This run uses the ASAP7 PDK with modified .lib files. The gates' delay, capacitance and power values were changed, so the results differ from those of the original ASAP7. The other PDK files (.lef, .gds, wire RC) are unchanged.

**src/rtl/grf_wb_arbiter.sv**
```systemverilog
// GRF write-port arbiter: merges zero-latency W-stage writes with queued mult/div results
// and tracks registers awaiting MD results. Optional write trace under `WBA_TRACE_EN`.
module grf_wb_arbiter #(
    parameter int DEPTH        = 4,
    parameter int AW           = 2,
    parameter int STARVE_LIMIT = 8
) (
    input  logic        clk,
    input  logic        reset,
    input  logic        wb_we,
    input  logic [4:0]  wb_adr,
    input  logic [31:0] wb_wd,
    input  logic [31:0] wb_pc,
    input  logic        md_issue,
    input  logic [4:0]  md_issue_adr,
    output logic        md_issue_ok,
    input  logic        md_valid,
    input  logic [4:0]  md_adr,
    input  logic [31:0] md_wd,
    input  logic [31:0] md_pc,
    output logic        md_ready,
    output logic [31:0] pend,
    output logic        wb_hold,
    output logic        reg_we,
    output logic [4:0]  reg_adr3,
    output logic [31:0] reg_wd,
    output logic [31:0] WPC
);

    localparam int SW = $clog2(STARVE_LIMIT + 1);
    localparam logic [AW:0]   CNT_ONE    = 1;
    localparam logic [AW:0]   CNT_FULL   = DEPTH[AW:0];
    localparam logic [AW-1:0] PTR_ONE    = 1;
    localparam logic [SW-1:0] STARVE_ONE = 1;
    localparam logic [SW-1:0] STARVE_MAX = STARVE_LIMIT[SW-1:0];

    logic [4:0]    adr_mem_q [DEPTH];
    logic [31:0]   wd_mem_q  [DEPTH];
    logic [31:0]   pc_mem_q  [DEPTH];

    logic [AW-1:0] rptr_q, rptr_d;
    logic [AW-1:0] wptr_q, wptr_d;
    logic [AW:0]   count_q, count_d;
    logic [31:0]   pend_q, pend_d;
    logic [SW-1:0] starve_q, starve_d;
    logic          hold_q, hold_d;

    logic empty, wb_sel, fifo_sel, push, store;

    always_comb begin
        empty       = (count_q == '0);
        wb_sel      = !reset && wb_we && (wb_adr != 5'd0) && !hold_q;
        fifo_sel    = !reset && !empty && (!wb_sel || hold_q);
        // Readiness comes from the registered count only, so a same-cycle pop never frees a slot early.
        md_ready    = !reset && (count_q < CNT_FULL);
        push        = md_valid && md_ready;
        store       = push && (md_adr != 5'd0);
        md_issue_ok = !reset && !pend_q[md_issue_adr];
        pend        = pend_q;
        wb_hold     = hold_q;

        reg_we   = 1'b0;
        reg_adr3 = 5'd0;
        reg_wd   = 32'd0;
        WPC      = 32'd0;
        if (wb_sel) begin
            reg_we   = 1'b1;
            reg_adr3 = wb_adr;
            reg_wd   = wb_wd;
            WPC      = wb_pc;
        end else if (fifo_sel) begin
            reg_we   = 1'b1;
            reg_adr3 = adr_mem_q[rptr_q];
            reg_wd   = wd_mem_q[rptr_q];
            WPC      = pc_mem_q[rptr_q];
        end
    end

    always_comb begin
        rptr_d  = fifo_sel ? rptr_q + PTR_ONE : rptr_q;
        wptr_d  = store ? wptr_q + PTR_ONE : wptr_q;
        count_d = count_q;
        case ({store, fifo_sel})
            2'b10:   count_d = count_q + CNT_ONE;
            2'b01:   count_d = count_q - CNT_ONE;
            default: count_d = count_q;
        endcase

        // A new reservation wins over the clear from a retiring result to the same register.
        pend_d = pend_q;
        if (fifo_sel) pend_d[adr_mem_q[rptr_q]] = 1'b0;
        if (md_issue && (md_issue_adr != 5'd0)) pend_d[md_issue_adr] = 1'b1;
        pend_d[0] = 1'b0;

        starve_d = starve_q;
        if (empty || fifo_sel) begin
            starve_d = '0;
        end else if (wb_sel && (starve_q != STARVE_MAX)) begin
            starve_d = starve_q + STARVE_ONE;
        end

        hold_d = hold_q;
        if (fifo_sel) begin
            hold_d = 1'b0;
        end else if (starve_d >= STARVE_MAX) begin
            hold_d = 1'b1;
        end
    end

    always_ff @(posedge clk) begin
        if (reset) begin
            rptr_q   <= '0;
            wptr_q   <= '0;
            count_q  <= '0;
            pend_q   <= '0;
            starve_q <= '0;
            hold_q   <= 1'b0;
        end else begin
            rptr_q   <= rptr_d;
            wptr_q   <= wptr_d;
            count_q  <= count_d;
            pend_q   <= pend_d;
            starve_q <= starve_d;
            hold_q   <= hold_d;
        end
    end

    always_ff @(posedge clk) begin
        if (store) begin
            adr_mem_q[wptr_q] <= md_adr;
            wd_mem_q[wptr_q]  <= md_wd;
            pc_mem_q[wptr_q]  <= md_pc;
        end
    end

`ifdef WBA_TRACE_EN
    // This is the single print point for GRF writes; the GRF's own trace must be off.
    always @(posedge clk) begin
        if (reg_we && (reg_adr3 != 5'd0)) begin
            $display("@%h: $%d <= %h", WPC, reg_adr3, reg_wd);
        end
    end
`else
    // Trace disabled: no simulation output.
`endif

endmodule

```
**config.mk**
```make
export PLATFORM = asap7
export DESIGN_NAME = grf_wb_arbiter
export DESIGN_NICKNAME = d
export VERILOG_FILES = /design/src/rtl/grf_wb_arbiter.sv
export SDC_FILE = /design/constraint.sdc
export NUM_CORES = 1
export LEC_CHECK = 0
export ABC_AREA = 1
export BUFFER_PORTS_ARGS = -buffer_cell BUFx2_ASAP7_75t_R
export CAP_MARGIN = 10
export CORE_ASPECT_RATIO = 0.9
export CORE_MARGIN = 1.5
export CORE_UTILIZATION = 64
export CORNER = TC
export CTS_BUF_LIST = BUFx16f_ASAP7_75t_R
export DETAILED_ROUTE_END_ITERATION = 7
export GPL_TIMING_DRIVEN = 0
export PLACE_DENSITY = 0.88
export SYNTH_ARGS = -nofsm -noshare
export SYNTH_HDL_FRONTEND = slang
export SYNTH_SLANG_ARGS = --single-unit
export TC_NLDM_LIB_FILES = /design/modified/asap7sc7p5t_AO_RVT_TT_nldm_211120.lib /design/modified/asap7sc7p5t_INVBUF_RVT_TT_nldm_220122.lib /design/modified/asap7sc7p5t_OA_RVT_TT_nldm_211120.lib /design/modified/asap7sc7p5t_SIMPLE_RVT_TT_nldm_211120.lib /design/modified/asap7sc7p5t_SEQ_RVT_TT_nldm_220123.lib
```
**constraint.sdc**
```tcl
# times in ps, capacitances in fF
create_clock -name clk -period 575 [get_ports clk]
set_input_delay 0 -clock clk [delete_from_list [all_inputs] [get_ports clk]]
set_output_delay 0 -clock clk [all_outputs]
set_load 5 [all_outputs]
```
**asap7_excerpts/config.mk**
```make
# Excerpt of asap7/config.mk
# A value set with ?= is a default, which the design's own settings replace.
export DONT_USE_CELLS          = *x1p*_ASAP7* *xp*_ASAP7*
export DONT_USE_CELLS          += SDF* ICG*
export IO_PLACER_H             ?= M4
export IO_PLACER_V             ?= M5
export PLACE_DENSITY ?= 0.60
export MIN_ROUTING_LAYER       ?= M2
export MIN_CLK_ROUTING_LAYER   ?= M4
export MAX_ROUTING_LAYER       ?= M7
```
**asap7_excerpts/tech.lef**
```lef
# Excerpt of asap7/lef/asap7_tech_1x_201209.lef
LAYER M2
  TYPE ROUTING ;
  DIRECTION HORIZONTAL ;
  WIDTH 0.018 ;
  PITCH 0.045 0.036 ;
END M2
LAYER M3
  TYPE ROUTING ;
  DIRECTION VERTICAL ;
  PITCH 0.036 ;
  WIDTH 0.018 ;
END M3
LAYER M4
  TYPE ROUTING ;
  DIRECTION HORIZONTAL ;
  PITCH 0.048 ;
  WIDTH 0.024 ;
END M4
LAYER M5
  TYPE ROUTING ;
  DIRECTION VERTICAL ;
  PITCH 0.048 ;
  WIDTH 0.024 ;
END M5
LAYER M6
  TYPE ROUTING ;
  DIRECTION HORIZONTAL ;
  PITCH 0.064 ;
  WIDTH 0.032 ;
END M6
LAYER M7
  TYPE ROUTING ;
  DIRECTION VERTICAL ;
  PITCH 0.064 ;
  WIDTH 0.032 ;
  TYPE ROUTING ;
  DIRECTION VERTICAL ;
END M7
# Excerpt of asap7/lef/asap7sc7p5t_28_R_1x_220121a.lef
SITE asap7sc7p5t
  CLASS CORE ;
  SIZE 0.054 BY 0.270 ;
END asap7sc7p5t
```
**asap7_excerpts/setRC.tcl**
```tcl
# Excerpt of asap7/setRC.tcl
# kohm/um and fF/um, for estimates until the routed wires are extracted.
set_layer_rc -layer M2 -resistance 4.62311E-02 -capacitance 1.84542E-01
set_layer_rc -layer M3 -resistance 3.63251E-02 -capacitance 1.53955E-01
set_layer_rc -layer M4 -resistance 2.03083E-02 -capacitance 1.89434E-01
set_layer_rc -layer M5 -resistance 1.93005E-02 -capacitance 1.71593E-01
set_layer_rc -layer M6 -resistance 1.18619E-02 -capacitance 1.76146E-01
set_layer_rc -layer M7 -resistance 1.25311E-02 -capacitance 1.47030E-01
set_wire_rc -signal -resistance 3.23151E-02 -capacitance 1.73323E-01
set_wire_rc -clock -resistance 5.13971E-02 -capacitance 1.44549E-01
```
**asap7_excerpts/modified/cells.lib**
```liberty
/* Modified .lib (not the original ASAP7 values) */
/* Excerpt of the modified library that the flow read. Cells: for some kinds of gate, the type with
   the most total area after synthesis of the first run. It also covers part of the worst setup path
   after layout of the first run. Delay tables are given for some arcs of that path, cut to the rows
   and columns near its slews and loads. Where several tables fit an arc's edges, the slowest sets
   its delay; tables that set no delay on this path are left out. Further tables are examples, with
   their first few index points only. All files have the units and conditions of the first. Other
   cells, attributes and tables are omitted. */
/* /design/modified/asap7sc7p5t_AO_RVT_TT_nldm_211120.lib (modified) */
library (asap7sc7p5t_AO_RVT_TT_nldm_211120) {
  delay_model : table_lookup;
  capacitive_load_unit (1,ff);
  leakage_power_unit : "1pW";
  time_unit : "1ps";
  voltage_unit : "1V";
  nom_voltage : 0.7;
  lu_table_template (delay_template_7x7_x1) {
    variable_1 : input_net_transition;
    variable_2 : total_output_net_capacitance;
  }
  cell (AO21x1_ASAP7_75t_R) {
    area : 0.08748;
    leakage_power () {
      value : 88.5731;
    }
    pin (Y) {
      direction : output;
      function : "(A1 * A2) + (B)";
      max_capacitance : 46.08;
    }
    pin (A1) {
      direction : input;
      capacitance : 0.400338;
    }
    pin (A2) {
      direction : input;
      capacitance : 0.410414;
    }
    pin (B) {
      direction : input;
      capacitance : 0.410931;
    }
  }
  cell (AOI22x1_ASAP7_75t_R) {
    area : 0.1458;
    pin (Y) {
      direction : output;
      function : "(!A1 * !B1) + (!A1 * !B2) + (!A2 * !B1) + (!A2 * !B2)";
      max_capacitance : 46.08;
      timing () {
        related_pin : "A1";
        timing_sense : negative_unate;
        timing_type : combinational;
        when : "(A2 * !B1 * B2)";
        cell_rise (delay_template_7x7_x1) {
          index_1 ("5, 10, 20, 40");
          index_2 ("0.72, 1.44");
          values ( \
            "11.3163, 14.0547", \
            "12.7937, 15.4655", \
            "15.9292, 18.62", \
            "20.817, 24.2935" \
          );
        }
      }
    }
    pin (A1) {
      direction : input;
      capacitance : 0.7713;
    }
    pin (A2) {
      direction : input;
      capacitance : 0.867938;
    }
    pin (B1) {
      direction : input;
      capacitance : 0.703768;
    }
    pin (B2) {
      direction : input;
      capacitance : 0.807372;
    }
  }
}
/* /design/modified/asap7sc7p5t_INVBUF_RVT_TT_nldm_220122.lib (modified) */
library (asap7sc7p5t_INVBUF_RVT_TT_nldm_211120) {
  lu_table_template (delay_template_7x7_x1) {
    variable_1 : input_net_transition;
    variable_2 : total_output_net_capacitance;
  }
  cell (BUFx2_ASAP7_75t_R) {
    area : 0.0729;
    leakage_power () {
      value : 64.1202;
    }
    pin (Y) {
      direction : output;
      function : "A";
      max_capacitance : 92.16;
      timing () {
        related_pin : "A";
        timing_sense : positive_unate;
        timing_type : combinational;
        cell_rise (delay_template_7x7_x1) {
          index_1 ("40, 80, 160");
          index_2 ("2.88, 5.76, 11.52");
          values ( \
            "37.5584, 44.9187, 58.899", \
            "46.5705, 53.9841, 68.0396", \
            "58.6485, 66.1835, 80.2724" \
          );
        }
      }
    }
    pin (A) {
      direction : input;
      capacitance : 0.416738;
    }
  }
  cell (INVx1_ASAP7_75t_R) {
    area : 0.04374;
    leakage_power () {
      value : 34.788;
    }
    pin (Y) {
      direction : output;
      function : "!A";
      max_capacitance : 46.08;
      timing () {
        related_pin : "A";
        timing_sense : negative_unate;
        timing_type : combinational;
        cell_fall (delay_template_7x7_x1) {
          index_1 ("20, 40, 80");
          index_2 ("0.72, 1.44, 2.88");
          values ( \
            "13.4411, 17.7878, 24.4743", \
            "17.6478, 23.7041, 32.6957", \
            "23.0855, 31.5448, 44.1515" \
          );
        }
      }
    }
    pin (A) {
      direction : input;
      capacitance : 0.51454;
    }
  }
}
/* /design/modified/asap7sc7p5t_OA_RVT_TT_nldm_211120.lib (modified) */
library (asap7sc7p5t_OA_RVT_TT_nldm_211120) {
  lu_table_template (delay_template_7x7_x1) {
    variable_1 : input_net_transition;
    variable_2 : total_output_net_capacitance;
  }
  power_lut_template (power_template_7x7_x1) {
    variable_1 : input_transition_time;
    variable_2 : total_output_net_capacitance;
  }
  cell (OA21x2_ASAP7_75t_R) {
    area : 0.10206;
    leakage_power () {
      value : 129.81;
    }
    pin (Y) {
      direction : output;
      function : "(A1 * B) + (A2 * B)";
      max_capacitance : 92.16;
      timing () {
        related_pin : "A2";
        timing_sense : positive_unate;
        timing_type : combinational;
        cell_rise (delay_template_7x7_x1) {
          index_1 ("40, 80, 160");
          index_2 ("1.44, 2.88");
          values ( \
            "40.8136, 45.8496", \
            "50.2793, 55.3537", \
            "62.9777, 68.3344" \
          );
        }
      }
      internal_power () {
        related_pin : "B";
        when : "(!A1 * A2)";
        rise_power (power_template_7x7_x1) {
          index_1 ("5, 10, 20");
          index_2 ("1.44, 2.88, 5.76");
          values ( \
            "0.197377, 0.206915, 0.216592", \
            "0.193169, 0.20242, 0.212344", \
            "0.188414, 0.192696, 0.203475" \
          );
        }
      }
    }
    pin (A1) {
      direction : input;
      capacitance : 0.499216;
    }
    pin (A2) {
      direction : input;
      capacitance : 0.526402;
    }
    pin (B) {
      direction : input;
      capacitance : 0.515389;
    }
  }
}
/* /design/modified/asap7sc7p5t_SIMPLE_RVT_TT_nldm_211120.lib (modified) */
library (asap7sc7p5t_SIMPLE_RVT_TT_nldm_211120) {
  lu_table_template (delay_template_7x7_x1) {
    variable_1 : input_net_transition;
    variable_2 : total_output_net_capacitance;
  }
  power_lut_template (power_template_7x7_x1) {
    variable_1 : input_transition_time;
    variable_2 : total_output_net_capacitance;
  }
  cell (AND3x1_ASAP7_75t_R) {
    area : 0.08748;
    leakage_power () {
      value : 79.6004;
    }
    pin (Y) {
      direction : output;
      function : "(A * B * C)";
      max_capacitance : 46.08;
      timing () {
        related_pin : "A";
        timing_sense : positive_unate;
        timing_type : combinational;
        cell_rise (delay_template_7x7_x1) {
          index_1 ("5, 10, 20");
          index_2 ("0.72, 1.44");
          values ( \
            "22.1222, 25.9425", \
            "23.431, 27.299", \
            "26.3258, 30.0825" \
          );
        }
      }
    }
    pin (A) {
      direction : input;
      capacitance : 0.607448;
    }
    pin (B) {
      direction : input;
      capacitance : 0.569605;
    }
    pin (C) {
      direction : input;
      capacitance : 0.568859;
    }
  }
  cell (NAND2x1_ASAP7_75t_R) {
    area : 0.08748;
    leakage_power () {
      value : 41.056;
    }
    pin (Y) {
      direction : output;
      function : "(!A) + (!B)";
      max_capacitance : 46.08;
      timing () {
        related_pin : "A";
        timing_sense : negative_unate;
        timing_type : combinational;
        cell_rise (delay_template_7x7_x1) {
          index_1 ("5, 10");
          index_2 ("0.72, 1.44, 2.88");
          values ( \
            "10.3771, 13.3413, 19.1228", \
            "12.0925, 15.154, 20.9162" \
          );
        }
      }
    }
    pin (A) {
      direction : input;
      capacitance : 0.92087;
    }
    pin (B) {
      direction : input;
      capacitance : 0.921008;
    }
  }
  cell (NOR2x1_ASAP7_75t_R) {
    area : 0.08748;
    leakage_power () {
      value : 43.4933;
    }
    pin (Y) {
      direction : output;
      function : "(!A * !B)";
      max_capacitance : 46.08;
      timing () {
        related_pin : "B";
        timing_sense : negative_unate;
        timing_type : combinational;
        cell_fall (delay_template_7x7_x1) {
          index_1 ("10, 20, 40");
          index_2 ("0.72, 1.44, 2.88");
          values ( \
            "9.1515, 11.6571, 16.6092", \
            "11.7989, 14.9824, 20.0657", \
            "15.4311, 19.7701, 26.4663" \
          );
        }
      }
      internal_power () {
        related_pin : "B";
        rise_power (power_template_7x7_x1) {
          index_1 ("5, 10");
          index_2 ("0.72, 1.44");
          values ( \
            "0.161938, 0.165111", \
            "0.156803, 0.161687" \
          );
        }
      }
    }
    pin (A) {
      direction : input;
      capacitance : 0.811102;
    }
    pin (B) {
      direction : input;
      capacitance : 0.823916;
    }
  }
  cell (OR3x1_ASAP7_75t_R) {
    area : 0.08748;
    leakage_power () {
      value : 65.1991;
    }
    pin (Y) {
      direction : output;
      function : "(A) + (B) + (C)";
      max_capacitance : 46.08;
      timing () {
        related_pin : "A";
        timing_sense : positive_unate;
        timing_type : combinational;
        cell_rise (delay_template_7x7_x1) {
          index_1 ("5, 10");
          index_2 ("0.72, 1.44");
          values ( \
            "14.103, 17.3469", \
            "15.8792, 19.117" \
          );
        }
      }
    }
    pin (A) {
      direction : input;
      capacitance : 0.609254;
    }
    pin (B) {
      direction : input;
      capacitance : 0.569654;
    }
    pin (C) {
      direction : input;
      capacitance : 0.569948;
    }
  }
  cell (TIELOx1_ASAP7_75t_R) {
    area : 0.04374;
    leakage_power () {
      value : 1.07613;
    }
    pin (L) {
      direction : output;
      function : "0";
    }
  }
  cell (XOR2x2_ASAP7_75t_R) {
    area : 0.16038;
    leakage_power () {
      value : 143.577;
    }
    pin (Y) {
      direction : output;
      function : "(A * !B) + (!A * B)";
      max_capacitance : 92.16;
      timing () {
        related_pin : "A";
        timing_sense : positive_unate;
        timing_type : combinational;
        when : "!B";
        cell_rise (delay_template_7x7_x1) {
          index_1 ("5, 10, 20");
          index_2 ("1.44, 2.88");
          values ( \
            "26.6529, 31.1731", \
            "28.0487, 32.5658", \
            "30.6367, 35.1327" \
          );
        }
      }
    }
    pin (A) {
      direction : input;
      capacitance : 0.718253;
    }
    pin (B) {
      direction : input;
      capacitance : 0.758184;
    }
  }
}
/* /design/modified/asap7sc7p5t_SEQ_RVT_TT_nldm_220123.lib (modified) */
library (asap7sc7p5t_SEQ_RVT_TT_nldm_220123) {
  lu_table_template (delay_template_7x7) {
    variable_1 : input_net_transition;
    variable_2 : total_output_net_capacitance;
  }
  power_lut_template (passive_power_template_7x1) {
    variable_1 : input_transition_time;
  }
  cell (DFFHQNx1_ASAP7_75t_R) {
    area : 0.2916;
    leakage_power () {
      value : 186.087;
    }
    pin (QN) {
      direction : output;
      function : "IQN";
      max_capacitance : 46.08;
      timing () {
        related_pin : "CLK";
        timing_sense : non_unate;
        timing_type : rising_edge;
        cell_fall (delay_template_7x7) {
          index_1 ("10, 20, 40");
          index_2 ("0.72, 1.44");
          values ( \
            "63.1613, 70.1711", \
            "67.545, 74.5568", \
            "75.0994, 82.1003" \
          );
        }
      }
    }
    pin (CLK) {
      direction : input;
      capacitance : 0.360799;
      internal_power () {
        when : "(!D * !QN)";
        fall_power (passive_power_template_7x1) {
          index_1 ("5, 10, 20");
          values ( \
            "0.464808, 0.462028, 0.45725" \
          );
        }
      }
    }
    pin (D) {
      direction : input;
      capacitance : 0.424705;
    }
    ff (IQN,IQNN) {
      clocked_on : "CLK";
      next_state : "!D";
    }
  }
}
```
(results with the modified .lib)
=== Word level (Yosys, flattened, before mapping) ===
Memories as Yosys holds them, arrays and structs flattened. A register that Yosys moved wholly into a read port is not among the register bits.
Index checks and enable logic that the tools add are counted.
W data, S select, Z words.

* Bits of input ports: 148
* Flip-flop bits (word level): 44
* Logic and storage cells: 80
* Memories kept: 3
* Output and inout port bits: 105
* Bits in writable memories: 276

* Add/subtract/negate cells: 5
* Reductions and logical operators: 26
* Equal/unequal tests: 3
* Bitwise gates (word level): 3
* $lt $le $gt $ge: 6
* Multiplexer cells: 27

{| class="wikitable"
|+ Memory list
! memory !! words !! width !! read ports !! clocked after Yosys merged registers in !! write ports !! RTL line !! text
|-
| pc_mem_q || 4 || 32 || 1 || 1 || 1 || 39 || <nowiki>logic [31:0] pc_mem_q [DEPTH];</nowiki>
|-
| wd_mem_q || 4 || 32 || 1 || 1 || 1 || 38 || <nowiki>logic [31:0] wd_mem_q [DEPTH];</nowiki>
|-
| adr_mem_q || 4 || 5 || 1 || 1 || 1 || 37 || <nowiki>logic [4:0] adr_mem_q [DEPTH];</nowiki>
|}

{| class="wikitable"
|+ Operators by type and width
! kind !! count
|-
| $mux W32 || 6
|-
| $and A32 B32 Y32 || 1
|-
| $not A32 Y32 || 1
|-
| $or A32 B32 Y32 || 1
|-
| $reduce_bool A5 Y1 || 3
|-
| $logic_and A1 B1 Y1 || 13
|-
| $lt A5 B6 Y1 const B || 2
|-
| $mux W2 || 6
|-
| $demux W1 S5 || 2
|-
| $ge A5 B1 Y1 const B || 2
|-
| $mux W5 || 2
|-
| $mux W4 || 2
|-
| $mux W1 || 7
|-
| $pmux W3 S2 || 1
|-
| $bmux W1 S5 || 1
|-
| $logic_not A1 Y1 || 5
|-
| $add A2 B1 Y2 const B || 2
|-
| $add A4 B1 Y4 const B || 1
|-
| $ge A4 B4 Y1 const B || 1
|-
| $ne A4 B4 Y1 const B || 1
|-
| $add A3 B1 Y3 const B || 1
|-
| $logic_not A3 Y1 || 1
|-
| $lt A3 B3 Y1 const B || 1
|-
| $sub A3 B1 Y3 const B || 1
|-
| other kinds (5) || 6
|}

=== Depth between registers and ports, before layout ===
Gate-level depths: netlist of the first run.

* Word-level depth: 10
* Mapped depth: 11
* Mapped depth without buffers: 10

=== Worst setup path after synthesis of the first run ===
OpenSTA, ideal clock, no wires.

* Kind: register to register
* From: register count_q[2]
* To: memory adr_mem_q[1][3]
* Stages on the path, launching flop included: 10
* Slack: 239.4 ps
* Setup time: 21.8 ps
* Required time: 553.2 ps
* Arrival time: 313.8 ps
* Path buffers: 3
* Clock period less this slack: 335.6 ps
* Cells stage by stage: DFFHQNx1 INVx2 NOR2x2 NAND2x1 AOI21x1 AND3x2 BUFx6f BUFx3 AO21x1 BUFx2

* Cells in the longest elaborated chain, start to end: 6

{| class="wikitable"
|+ Ends and longest elaborated chain
! what !! RTL line !! text
|-
| start, declared || 43 || <nowiki>logic [AW:0] count_q, count_d;</nowiki>
|-
| start signal, assigned || 121 || <nowiki>count_q <= count_d;</nowiki>
|-
| $lt A3 B3 Y1 || 55 || <nowiki>md_ready = !reset && (count_q < CNT_FULL);</nowiki>
|-
| $logic_and A1 B1 Y1 || 55 ||
|-
| named net md_ready || 21 || <nowiki>output logic md_ready,</nowiki>
|-
| $logic_and A1 B1 Y1 || 56 || <nowiki>push = md_valid && md_ready;</nowiki>
|-
| $logic_and A1 B1 Y1 || 57 || <nowiki>store = push && (md_adr != 5'd0);</nowiki>
|-
| $mux W1 || 129 || <nowiki>if (store) begin</nowiki>
|-
| $mux W1 (not written as such) || 130 || <nowiki>adr_mem_q[wptr_q] <= md_adr;</nowiki>
|-
| end, declared || 37 ||
|}

The timed path passes the listed nets, and every way through them passes these cells.

=== The excerpt's cells in the synthesized netlist of the first run ===
{| class="wikitable"
|+ Instances and area
! cell !! count !! total area (µm²)
|-
| DFFHQNx1 || 321 || 93.604
|-
| NOR2x1 || 360 || 31.493
|-
| OA21x2 || 259 || 26.434
|-
| AO21x1 || 279 || 24.407
|-
| BUFx2 || 209 || 15.236
|-
| AOI22x1 || 88 || 12.830
|-
| INVx1 || 151 || 6.605
|-
| NAND2x1 || 69 || 6.036
|-
| OR3x1 || 11 || 0.962
|-
| AND3x1 || 10 || 0.875
|-
| XOR2x2 || 1 || 0.160
|-
| TIELOx1 || 1 || 0.044
|-
| types not in the excerpt (20) || 333 || 40.299
|-
| all cells || 2092 || 258.985
|}

=== Worst setup path after layout of the first run, arc by arc ===
Loads are pin plus wire capacitance. Wire resistance can move a delay away from a plain table lookup.

* Kind: register to output
* Clock arrival at the launching flip-flop: 84.8 ps

{| class="wikitable"
|+ Arcs
! cell !! arc !! transitions !! wire delay to the input (ps) !! slew at the input (ps) !! fanout !! load capacitance (fF) !! arc delay (ps)
|-
| DFFHQNx1 || CLK to QN || rise to fall || 0.0 || 15.4 || 1 || 0.59 || 64.3
|-
| BUFx3 || A to Y || fall to fall || 0.0 || 23.1 || 8 || 7.23 || 35.9
|-
| INVx2 || A to Y || fall to rise || 3.1 || 28.6 || 7 || 6.09 || 32.1
|-
| BUFx2 || A to Y || rise to rise || 0.5 || 43.6 || 10 || 8.87 || 52.7
|-
| BUFx2 || A to Y || rise to rise || 0.9 || 54.4 || 10 || 8.86 || 55.1
|-
| OA21x2 || A2 to Y || rise to rise || 0.7 || 54.7 || 1 || 0.96 || 42.6
|-
| NOR2x1 || B to Y || rise to fall || 0.1 || 14.9 || 1 || 0.83 || 10.9
|-
| AOI22x1 || A1 to Y || fall to rise || 0.1 || 12.6 || 1 || 0.86 || 14.1
|-
| INVx1 || A to Y || rise to fall || 0.1 || 25.5 || 1 || 1.38 || 18.9
|-
| BUFx2 || A to Y || fall to fall || 0.2 || 20.7 || 1 || 5.19 || 37.5
|}

* Arrival time: 455.1 ps
* Required time: 575.0 ps
* Slack: 119.9 ps

(results with the modified .lib)
==> results of run 1 <==
==> layout make-up <==
| class | instances | area (sq um) |
|---|---|---|
| inverter | 158 | 7.07 |
| clock inverter | 15 | 1.37 |
| timing repair buffer | 540 | 39.4 |
| fill | 1883 | 88.9 |
| tie | 1 | 0.0437 |
| clock buffer | 23 | 7.38 |
| buffer | 405 | 39.2 |
| sequential | 321 | 93.6 |
| multi-input combinational | 1207 | 119 |
| tap | 140 | 4.08 |
==> sequential cells by signal, summed over array words and instances (netlist names), named ones only <==
signal,flops
adr_mem_q,20
count_q,3
pc_mem_q,128
pend,31
rptr_q,2
starve_q,4
wb_hold,1
wd_mem_q,128
wptr_q,2
==> kinds of logic (layout without fill, tap and decap cells) <==
logic type,Yosys count,after routing,share of synthesized area [%]
DFF,321,321,36.1
buffers and inverters,563,1141,17.9
xor gates and xnor gates,1,1,0.0619
AOI/OAI and AO/OA,724,724,29.1
other,1,1,0.0169
and+or+nand+nor,482,482,16.8
==> how the worst max path moves through the flow <==
| stage | to | slack [ps] | depth (start not counted) |
|---|---|---|---|
| floorplan | adr_mem_q[1][3]$_DFFE_PP_ | 239 | 9 |
| global placement | pend[2]$_SDFF_PP0_ | 208 | 9 |
| detailed placement | pend[14]$_SDFF_PP0_ | 203 | 9 |
| CTS | WPC[31] | 122 | 9 |
| global route | WPC[31] | 106 | 9 |
| finish | WPC[31] | 120 | 9 |
==> report_power, final <==
part           switching [mW]  internal (mW)  total (mW)
clock network           0.203          0.240       0.443
registers              0.0899          0.743       0.833
logic                   0.311          0.495       0.806
==> per-layer routing <==
layer  track usage [%]  vias to the layer above  wire (um)
M6                   0                        0          0
M3                30.0                     1427       3150
M2                32.0                    10600       2240
M5                2.40                        0        199
M4                2.88                      205        704
M7                   0                        -          0
M1                   -                     7710          -
==> layout by cell type, fill, tap and decap left out, types with 60 or more instances in the layout <==
cell        n
BUFx6f     64
AOI22x1    88
AO21x1    279
BUFx2     749
DFFHQNx1  321
NOR2x1    360
OA21x2    259
AOI21x1    60
BUFx3     112
NAND2x1    69
INVx1     161
==> critical path: stages, from the launching register on <==
cell	delay [ps]
DFFHQNx1	64
BUFx3	36
INVx2	32
BUFx2	53
BUFx2	55
OA21x2	43
NOR2x1	11
AOI22x1	14
INVx1	19
BUFx2	37
==> key figures, run 1 <==
Yosys
  – Asr flop ratio synth: 0%
  – Count of unique library cells instantiated by Yosys: 32
  – Yosys top cell area share: 36.1%
  – Yosys top cell by area: DFFHQNx1
  – Most common flop cell mapped by yosys: DFFHQNx1
  – Synthesized area: 259 sq um
  – Mapped Cells: 2092
  – Syn Nets: 2240
  – Cell with the most instances after synthesis: NOR2x1
  – Seq/Total Area, Yosys: 36.1%
  – Synth cell count leaders: NOR2x1, DFFHQNx1, AO21x1
  – Largest cells by area after synthesis: DFFHQNx1, NOR2x1, OA21x2
  – Ys Warns: 1
  – Synthesized area per cell: 0.124 sq um
  – #FFs+latches synth: about 320

Timing
  – Final Hold Fails: 0
  – Rel. slew slack: 67.6%
  – Worst Tran Pin Value: 104 ps
  – Final period util: between 70% and 80%
  – Max Clock Skew: 7.30 ps
  – Max frequency: 2200 MHz
  – RSZ-0062 raised after global routing: no
  – Final setup viols: 0
  – WHS: ~2.3 ps
  – Final Max Slew Viols: 0
  – Setup TNS: 0 ps
  – Final min period: between 400 and 500 ps
  – Post-route setup slack: 120 ps

Finish
  – Share of cells above drive strength 1: 47.0%
  – Fin util: approximately 78%
  – Nets@finish: 2803
  – Final cell count without fillers: 2810
  – Fin area: 311 sq um
  – Area grow syn2layout: 20.2%
  – N_diodes: 0

Detailed routing
  – Vias per cell: 7.10
  – Wirelength per Cell: ~2.2 um
  – Vias: 20000
  – DR iter-0 viols: 300
  – Final WL: 6300 um
  – Remaining antenna violation count after routing: 0
  – DRC violations left: 0
  – DR pass1 iterations: 4

Clock tree
  – Worst skew pair latency: 85 ps
  – CTS Hold Bufs: ~290
  – Clock root buffer: BUFx16f
  – Setup repair bufs after CTS: 0
  – Sink Count: 321
  – Max Buffers Root-to-Sink: 3
  – CTS Buf Count: 21
  – H-tree levels: 1
  – CTS tree: done
  – Cts repair resizes: 0
  – Clk slew on worst S/H paths: roughly 16 ps

Outcome
  – Status: finished clean

Power
  – Worst VDD drop: 2.77 mV
  – P_leak: 192 nW
  – Total power: 2.08 mW
  – Pwr per Cell Area: 6690 nW/um^2

Floorplanning
  – IO Pins: 253
  – Die Span Y: around 22 um
  – Die Span X: 24.2 um
  – Initial Util: 64.7%
  – Row Count: 70
  – Total die area: approximately 530 sq um
  – Core ar.: roughly 400 sq um

Setup path
  – Crit end category: output pin
  – CP required: 575 ps
  – Reg-to-reg slack, setup: approximately 180 ps
  – Startpoint types: flop
  – Worst Path Arrival: 455 ps
  – FF-to-FF End: pend[29]$_SDFF_PP0_
  – FF-to-FF path depth: 9
  – Crit Path Class: reg -> out
  – Crit Path Max Fanout: 10

Place
  – Gp weighted congestion: just under 0.6
  – IO Port Bufs: around 250
  – Dpl ws: 203 ps
  – Area after DPL: around 280 sq um
  – Detailed Place HPWL: 4440 um
  – Dpl cells: 2481

Global route
  – Vias in the first global route: 18600
  – Total Routing Usage GR: 13.9%
  – Largest net degree at the start of global routing: 23
  – First-pass GRT wire length: 9690 um
  – Total global routing overflow: 0

Run
  – Max Cap Viol: 0

Min path
  – Hold Path Cell Cnt: 5
  – Min-Delay Path Class: in -> reg
  – Hold_sp: md_pc[19]
  – Hold EP: pc_mem_q[0][19]$_DFFE_PP_
Note: power is estimated with default switching activity, not from simulation.
==> run 2, diff against run 1 <==
--- a/config.mk
+++ b/config.mk
@@ -10,12 +10,12 @@
 export CAP_MARGIN = 10
 export CORE_ASPECT_RATIO = 0.9
 export CORE_MARGIN = 1.5
-export CORE_UTILIZATION = 64
+export CORE_UTILIZATION = 53
 export CORNER = TC
 export CTS_BUF_LIST = BUFx16f_ASAP7_75t_R
 export DETAILED_ROUTE_END_ITERATION = 7
 export GPL_TIMING_DRIVEN = 0
-export PLACE_DENSITY = 0.88
+export PLACE_DENSITY = 0.78
 export SYNTH_ARGS = -nofsm -noshare
 export SYNTH_HDL_FRONTEND = slang
 export SYNTH_SLANG_ARGS = --single-unit
==> constraint.sdc (replaced) <==
# times in ps, capacitances in fF
create_clock -name clk -period 373 [get_ports clk]
set_input_delay 0 -clock clk [delete_from_list [all_inputs] [get_ports clk]]
set_output_delay 0 -clock clk [all_outputs]
set_load 5 [all_outputs]
(results with the modified .lib)
==> key figures, run 2 (synthesis gave the netlist of run 1 again) <==
Run
  – Max Cap Viol: 0 (unchanged)

Power
  – P_leak: 200 nW (+4.1%)
  – Pwr per Cell Area: 10200 nW/um^2 (+52%)
  – Logic gate share of total power: 38.9% (+0.2 points)
  – Seq pwr share: 40.1% (about the same)
  – Worst VDD drop: 4.06 mV (+46%)
  – Pint: 2.27 mW (+53%)
  – Psw: 0.930 mW (+54%)
  – Clock network fraction of design power: 21.0% (-0.3 points)
  – Switch share: 29.1% (+0.079 points)
  – Total power: 3.20 mW (+54%)

Finish
  – Share of cells above drive strength 1: 46.9% (-0.074 points)
  – Most frequent cells in the layout: BUFx2, NOR2x1, DFFHQNx1, AO21x1, OA21x2
  – Area grow syn2layout: 21.7%
  – Nets@finish: 2771 (-1.1%)
  – Commonest non-fill, non-tap cell in the layout: BUFx2
  – Final cell count without fillers: 2792 (-0.64%)
  – Fin area: 315 sq um (+1.3%)
  – N_diodes: 0 (unchanged)
  – Fin util: 65.1% (-13 points)

Timing
  – Final Max Slew Viols: 0 (unchanged)
  – Rel. slew slack: 67.5% (-0.12 points)
  – Post-route setup slack: -15.2 ps (-135 ps)
  – Max frequency: approximately 2600 MHz
  – WHS: 2.70 ps (+0.358 ps)
  – RSZ-0062 raised after global routing: yes
  – Final period util: 104%
  – Max Clock Skew: 6.50 ps (-0.803 ps)
  – Setup TNS: -573 ps (-573 ps)
  – Final min period: 388 ps
  – Final Hold Fails: 0 (unchanged)
  – Final setup viols: 64 (+64)
  – Worst Tran Pin Value: 104 ps (+0.380 ps)

Setup path
  – Startpoint types: flop
  – Crit Path Class: reg -> out
  – FF-to-FF path depth: 11 (+2)
  – FF-to-FF Start: count_q[2]$_SDFFE_PP0P_
  – Reg-to-reg slack, setup: 9 ps (-169 ps)
  – Crit end category: output pin
  – Crit Path Max Fanout: 10 (unchanged)
  – FF-to-FF End: pc_mem_q[3][30]$_DFFE_PP_
  – Worst Path Arrival: 388 ps (-67 ps)
  – CP required: 373 ps (-202 ps)
  – CP Capture Point: reg_wd[9]

Clock tree
  – Clk slew on worst S/H paths: 16 ps (about the same)
  – CTS Buf Count: 21 (unchanged)
  – Clock root buffer: BUFx16f
  – Sink Count: 321 (unchanged)
  – Worst skew pair latency: 86 ps (about the same)
  – H-tree levels: 1 (unchanged)
  – Max Buffers Root-to-Sink: 3 (unchanged)
  – CTS tree: done

Place
  – Area after DPL: 282 sq um (+0.15%)
  – Gp weighted congestion: 0.585 (+0.38%)
  – Dpl ws: -2.69 ps (-205 ps)
  – Detailed Place HPWL: 4640 um (+4.5%)
  – IO Port Bufs: 249 (unchanged)
  – Dpl cells: 2495 (+0.56%)

Outcome
  – Failing checks: setup timing
  – Status: finished with violations

Floorplanning
  – Row Count: 77 (+10%)
  – Total die area: 630 sq um (+18%)
  – Die Span Y: 24.0 um (+8.5%)
  – Die Span X: 26.3 um (+8.7%)
  – Initial Util: 53.5% (-11 points)
  – IO Pins: 253 (unchanged)
  – Core ar.: 484 sq um (+21%)

Global route
  – Total Routing Usage GR: 11.9% (-2.0 points)
  – Largest net degree at the start of global routing: 23 (unchanged)
  – Vias in the first global route: 18400 (-1.3%)
  – First-pass GRT wire length: 9780 um (+0.95%)
  – Total global routing overflow: 0 (unchanged)

Detailed routing
  – Vias per cell: 7.07 (-0.44%)
  – Wirelength per Cell: 2.33 um (+3.8%)
  – DR pass1 iterations: 6 (+2)
  – Remaining antenna violation count after routing: 0 (unchanged)
  – DRC violations left: 0 (unchanged)
  – Final WL: 6500 um (+3.2%)
  – Vias: 19700 (-1.1%)
  – DR iter-0 viols: 237 (-21%)

Min path
  – Hold_sp: md_pc[21]
  – Min-Delay Path Class: in -> reg
  – Hold Path Cell Cnt: 5 (unchanged)
[run 2: cell count changes in the layout (fill, tap and decap cells not counted), sizes merged]
| cell | previous run | this run |
|---|---|---|
| INV | 171 | 173 |
| BUF | 968 | 935 |
| CKINVDC | 2 | 1 |
[run 2: how the worst min path moves through the flow]
stage | endpoint | slack (ps)
after floorplan | flop | 12
after global placement | pend[28]$_SDFF_PP0_ | 44
after detailed placement | pend[28]$_SDFF_PP0_ | 44
after CTS | wd_mem_q[2][31]$_DFFE_PP_ | 0.5
after global routing | adr_mem_q[3][0]$_DFFE_PP_ | 1
final | pc_mem_q[0][21]$_DFFE_PP_ | 3
[run 2: worst max-delay path, stage by stage, from the launching register on]
cell and delay (ps):
DFFHQNx1 71, BUFx6f 32, BUFx6f 31, BUFx12f 25
OA21x2 30, OA21x2 30, NOR2x1 11, AOI22x1 20
INVx1 15, BUFx3 31
[run 2: layer usage]
layer	vias to the layer above	wire length, um	track usage (%)
M1	7646	-	-
M6	0	0	0
M2	10600	2420	27.8
M3	1266	3160	24.9
M7	-	0	0
M5	0	247	2.65
M4	197	669	2.51
[run 2: what timing repair did]
action,CTS,global route
endpoints found under the setup margin,110,312
pin swaps,3,9
cloned,0,2
endpoints found under the hold margin,317,0
hold buffers,228,0
resized for setup,185,42
setup buffers,10,20
[run 2: final cells by class]
class                   instances  area, sq um
clock buffers                  22         7.06
fillers                      2455          169
repair buffers                509         39.6
plain buffers                 404         42.3
tie cells                       1       0.0437
flip-flops and latches        321         93.6
multi-input cells            1207          119
well taps                     154         4.49
inverters                     158         7.44
clock inverters                16         1.27
[run 2: power groups by stage]
stage	Clock, mW	Combinational, mW	Sequential (mW)
floorplan	0	1.00	1.29
global placement	0	1.13	1.31
detailed placement	0	1.15	1.31
CTS	0.672	1.22	1.28
global route	0.702	1.30	1.30
finish	0.672	1.24	1.28
==> run 3, diff against run 2 <==
--- a/config.mk
+++ b/config.mk
@@ -16,6 +16,7 @@
 export DETAILED_ROUTE_END_ITERATION = 7
 export GPL_TIMING_DRIVEN = 0
 export PLACE_DENSITY = 0.78
+export RECOVER_POWER = 100
 export SYNTH_ARGS = -nofsm -noshare
 export SYNTH_HDL_FRONTEND = slang
 export SYNTH_SLANG_ARGS = --single-unit
(results with the modified .lib)
==> key figures, run 3 (synthesis gave the netlist of run 1 again) <==
Detailed routing
  – Remaining antenna violation count after routing: 0 (unchanged)
  – Wirelength per Cell: 2.33 um (+0.20%)
  – DR iter-0 viols: 224 (-5.5%)
  – Vias per cell: 7.11 (+0.56%)
  – Vias: 19900 (+0.56%)
  – DR pass1 iterations: 4 (-2)
  – DRC violations left: 0 (unchanged)
  – Final WL: 6510 um (+0.20%)

Outcome
  – Failing checks: setup timing
  – Status: finished with violations

Setup path
  – FF-to-FF End: pc_mem_q[2][21]$_DFFE_PP_
  – Crit Path Max Fanout: 10 (unchanged)
  – FF-to-FF path depth: 11 (unchanged)
  – CP required: 373 ps (about the same)
  – Slowest cell on the critical path: DFFHQNx1
  – Worst Path Arrival: 389 ps (about the same)
  – FF-to-FF Start: count_q[2]$_SDFFE_PP0P_
  – Startpoint types: flop
  – Crit path cell chain: BUFx6f > BUFx6f > BUFx12f > OA21x2 > OA21x2 > NOR2x1 > AOI22x1 > INVx1 > BUFx3
  – Crit end category: output pin
  – Crit Path Class: reg -> out
  – Delay of the slowest critical-path stage: 71 ps (about the same)
  – Reg-to-reg slack, setup: -12 ps (-21 ps)

Finish
  – Multi-input gate area: 119 sq um (about the same)
  – Commonest non-fill, non-tap cell in the layout: BUFx2
  – Fill cells: 2461 (+0.24%)
  – Register area: 93.6 sq um (unchanged)
  – N_diodes: 0 (unchanged)
  – Share of cells above drive strength 1: 46.9% (-0.076 points)
  – Area grow syn2layout: 21.6% (about the same)
  – Most frequent cells in the layout: BUFx2, NOR2x1, DFFHQNx1, AO21x1, OA21x2
  – Nets@finish: 2771 (unchanged)

Floorplanning
  – Die Span Y: 24.0 um (unchanged)
  – Total die area: 630 sq um (unchanged)
  – IO Pins: 253 (unchanged)
  – Core ar.: 484 sq um (unchanged)
  – Die Span X: 26.3 um (unchanged)
  – Initial Util: 53.5% (unchanged)
  – Row Count: 77 (unchanged)

Timing
  – Final setup viols: 121 (+89%)
  – Final Hold Fails: 0 (unchanged)
  – Final Max Slew Viols: 0 (unchanged)
  – Rel. slew slack: 67.3% (-0.19 points)
  – Max Clock Skew: 7.64 ps (+1.14 ps)
  – Setup TNS: -933 ps (-359 ps)
  – Final min period: 389 ps (+0.635 ps)
  – Post-route setup slack: -15.9 ps (-0.635 ps)
  – Final period util: 104% (+0.17 points)
  – Max frequency: 2570 MHz (-0.16%)
  – Worst Tran Pin Value: 105 ps (+0.607 ps)
  – RSZ-0062 raised after global routing: yes

Clock tree
  – Sink Count: 321 (unchanged)
  – Worst skew pair latency: 87 ps (about the same)
  – CTS Buf Count: 21 (unchanged)
  – CTS tree: done
  – H-tree levels: 1 (unchanged)
  – Max Buffers Root-to-Sink: 3 (unchanged)
  – Clock root buffer: BUFx16f
  – Clk slew on worst S/H paths: 20 ps (+4 ps)

Place
  – IO Port Bufs: 249 (unchanged)
  – Detailed Place HPWL: 4640 um (unchanged)
  – Gp weighted congestion: 0.585 (unchanged)
  – Dpl ws: -2.69 ps (unchanged)

Global route
  – Total global routing overflow: 0 (unchanged)
  – Vias in the first global route: 18400 (unchanged)
  – Total Routing Usage GR: 11.9% (unchanged)
  – Largest net degree at the start of global routing: 23 (unchanged)
  – First-pass GRT wire length: 9780 um (unchanged)

Power
  – Pwr per Cell Area: 10200 nW/um^2 (about the same)
  – P_leak: 199 nW (-0.15%)
  – Worst VDD drop: 4.05 mV (about the same)

Min path
  – Min-Delay Path Class: in -> reg
  – Hold Path Cell Cnt: 5 (unchanged)
  – Hold EP: wd_mem_q[3][31]$_DFFE_PP_
  – Hold_sp: md_wd[31]

Run
  – Max Cap Viol: 0 (unchanged)
[run 3: cell types whose count changed in the layout (fill, tap and decap cells not counted)]
cell and delta:
BUFx2 +9, BUFx3 -9, INVx1 +1, INVx2 -1, NAND2x1 +1, NAND2x2 -1
[run 3: layout make-up]
cell class              count  share of cell area [%]
multi-input cells        1207                    37.8
flip-flops and latches    321                    29.7
plain buffers             404                    13.4
repair buffers            509                    12.5
inverters                 158                    2.36
clock buffers              22                    2.24
well taps                 154                    1.43
clock inverters            16                   0.403
tie cells                   1                  0.0139
[run 3: metrics by stage]
stage	utilization, %	instances	cell area [sq um]	power [mW]	hold WS, ps
2_1_floorplan	-	2092	259	2.29	12.4
3_3_place_gp	58.2	2495	282	2.44	43.6
3_5_place_dp	58.2	2495	282	2.46	43.6
4_1_cts	64.5	2770	312	3.17	0.457
5_1_grt	65.1	2792	315	3.29	1.27
6_report	65.1	2792	315	3.20	2.29
[run 3: what timing repair did]
item,4_1_cts,5_1_grt
pin swaps,3,9
endpoints found under the hold margin,317,0
hold buffers,228,0
resized for setup,185,42
cloned,0,2
setup buffers,10,20
endpoints found under the setup margin,110,312
[run 3: worst max-delay path by stage]
stage / startpoint / end / slack, ps / cells after the start
after global routing: flop / WPC[25] / -28 / 9
after global placement: count_q[2]$_SDFFE_PP0P_ / wd_mem_q[3][20]$_DFFE_PP_ / 2 / 10
after floorplan: count_q[2]$_SDFFE_PP0P_ / adr_mem_q[1][3]$_DFFE_PP_ / 37 / 9
after CTS: flop / WPC[25] / -17 / 9
after detailed placement: count_q[2]$_SDFFE_PP0P_ / wd_mem_q[3][18]$_DFFE_PP_ / -3 / 10
final: flop / reg_wd[21] / -16 / 9
[run 3: worst max-delay path, delay by kind of cell, from the launching register on]
kind	cells	cell delay (ps)
AND/OR/NAND/NOR	1	15
AO/OA/AOI/OAI	3	75
flip-flops	1	71
buffers and inverters	5	133
[run 3: power breakdown]
part	internal, mW	switching [mW]	leakage (nW)
Clock	0.356	0.316	5.98
Combinational	0.767	0.477	135
Sequential	1.15	0.137	58.6
[run 3: layer usage]
metal / routed length (um) / up-vias / GRT usage [%]
M3: 3160 / 1292 / 24.9
M5: 246 / 2 / 2.65
M2: 2430 / 10700 / 27.8
M7: 0 / - / 0
M6: 1 / 0 / 0
M4: 667 / 199 / 2.51
M1: - / 7646 / -
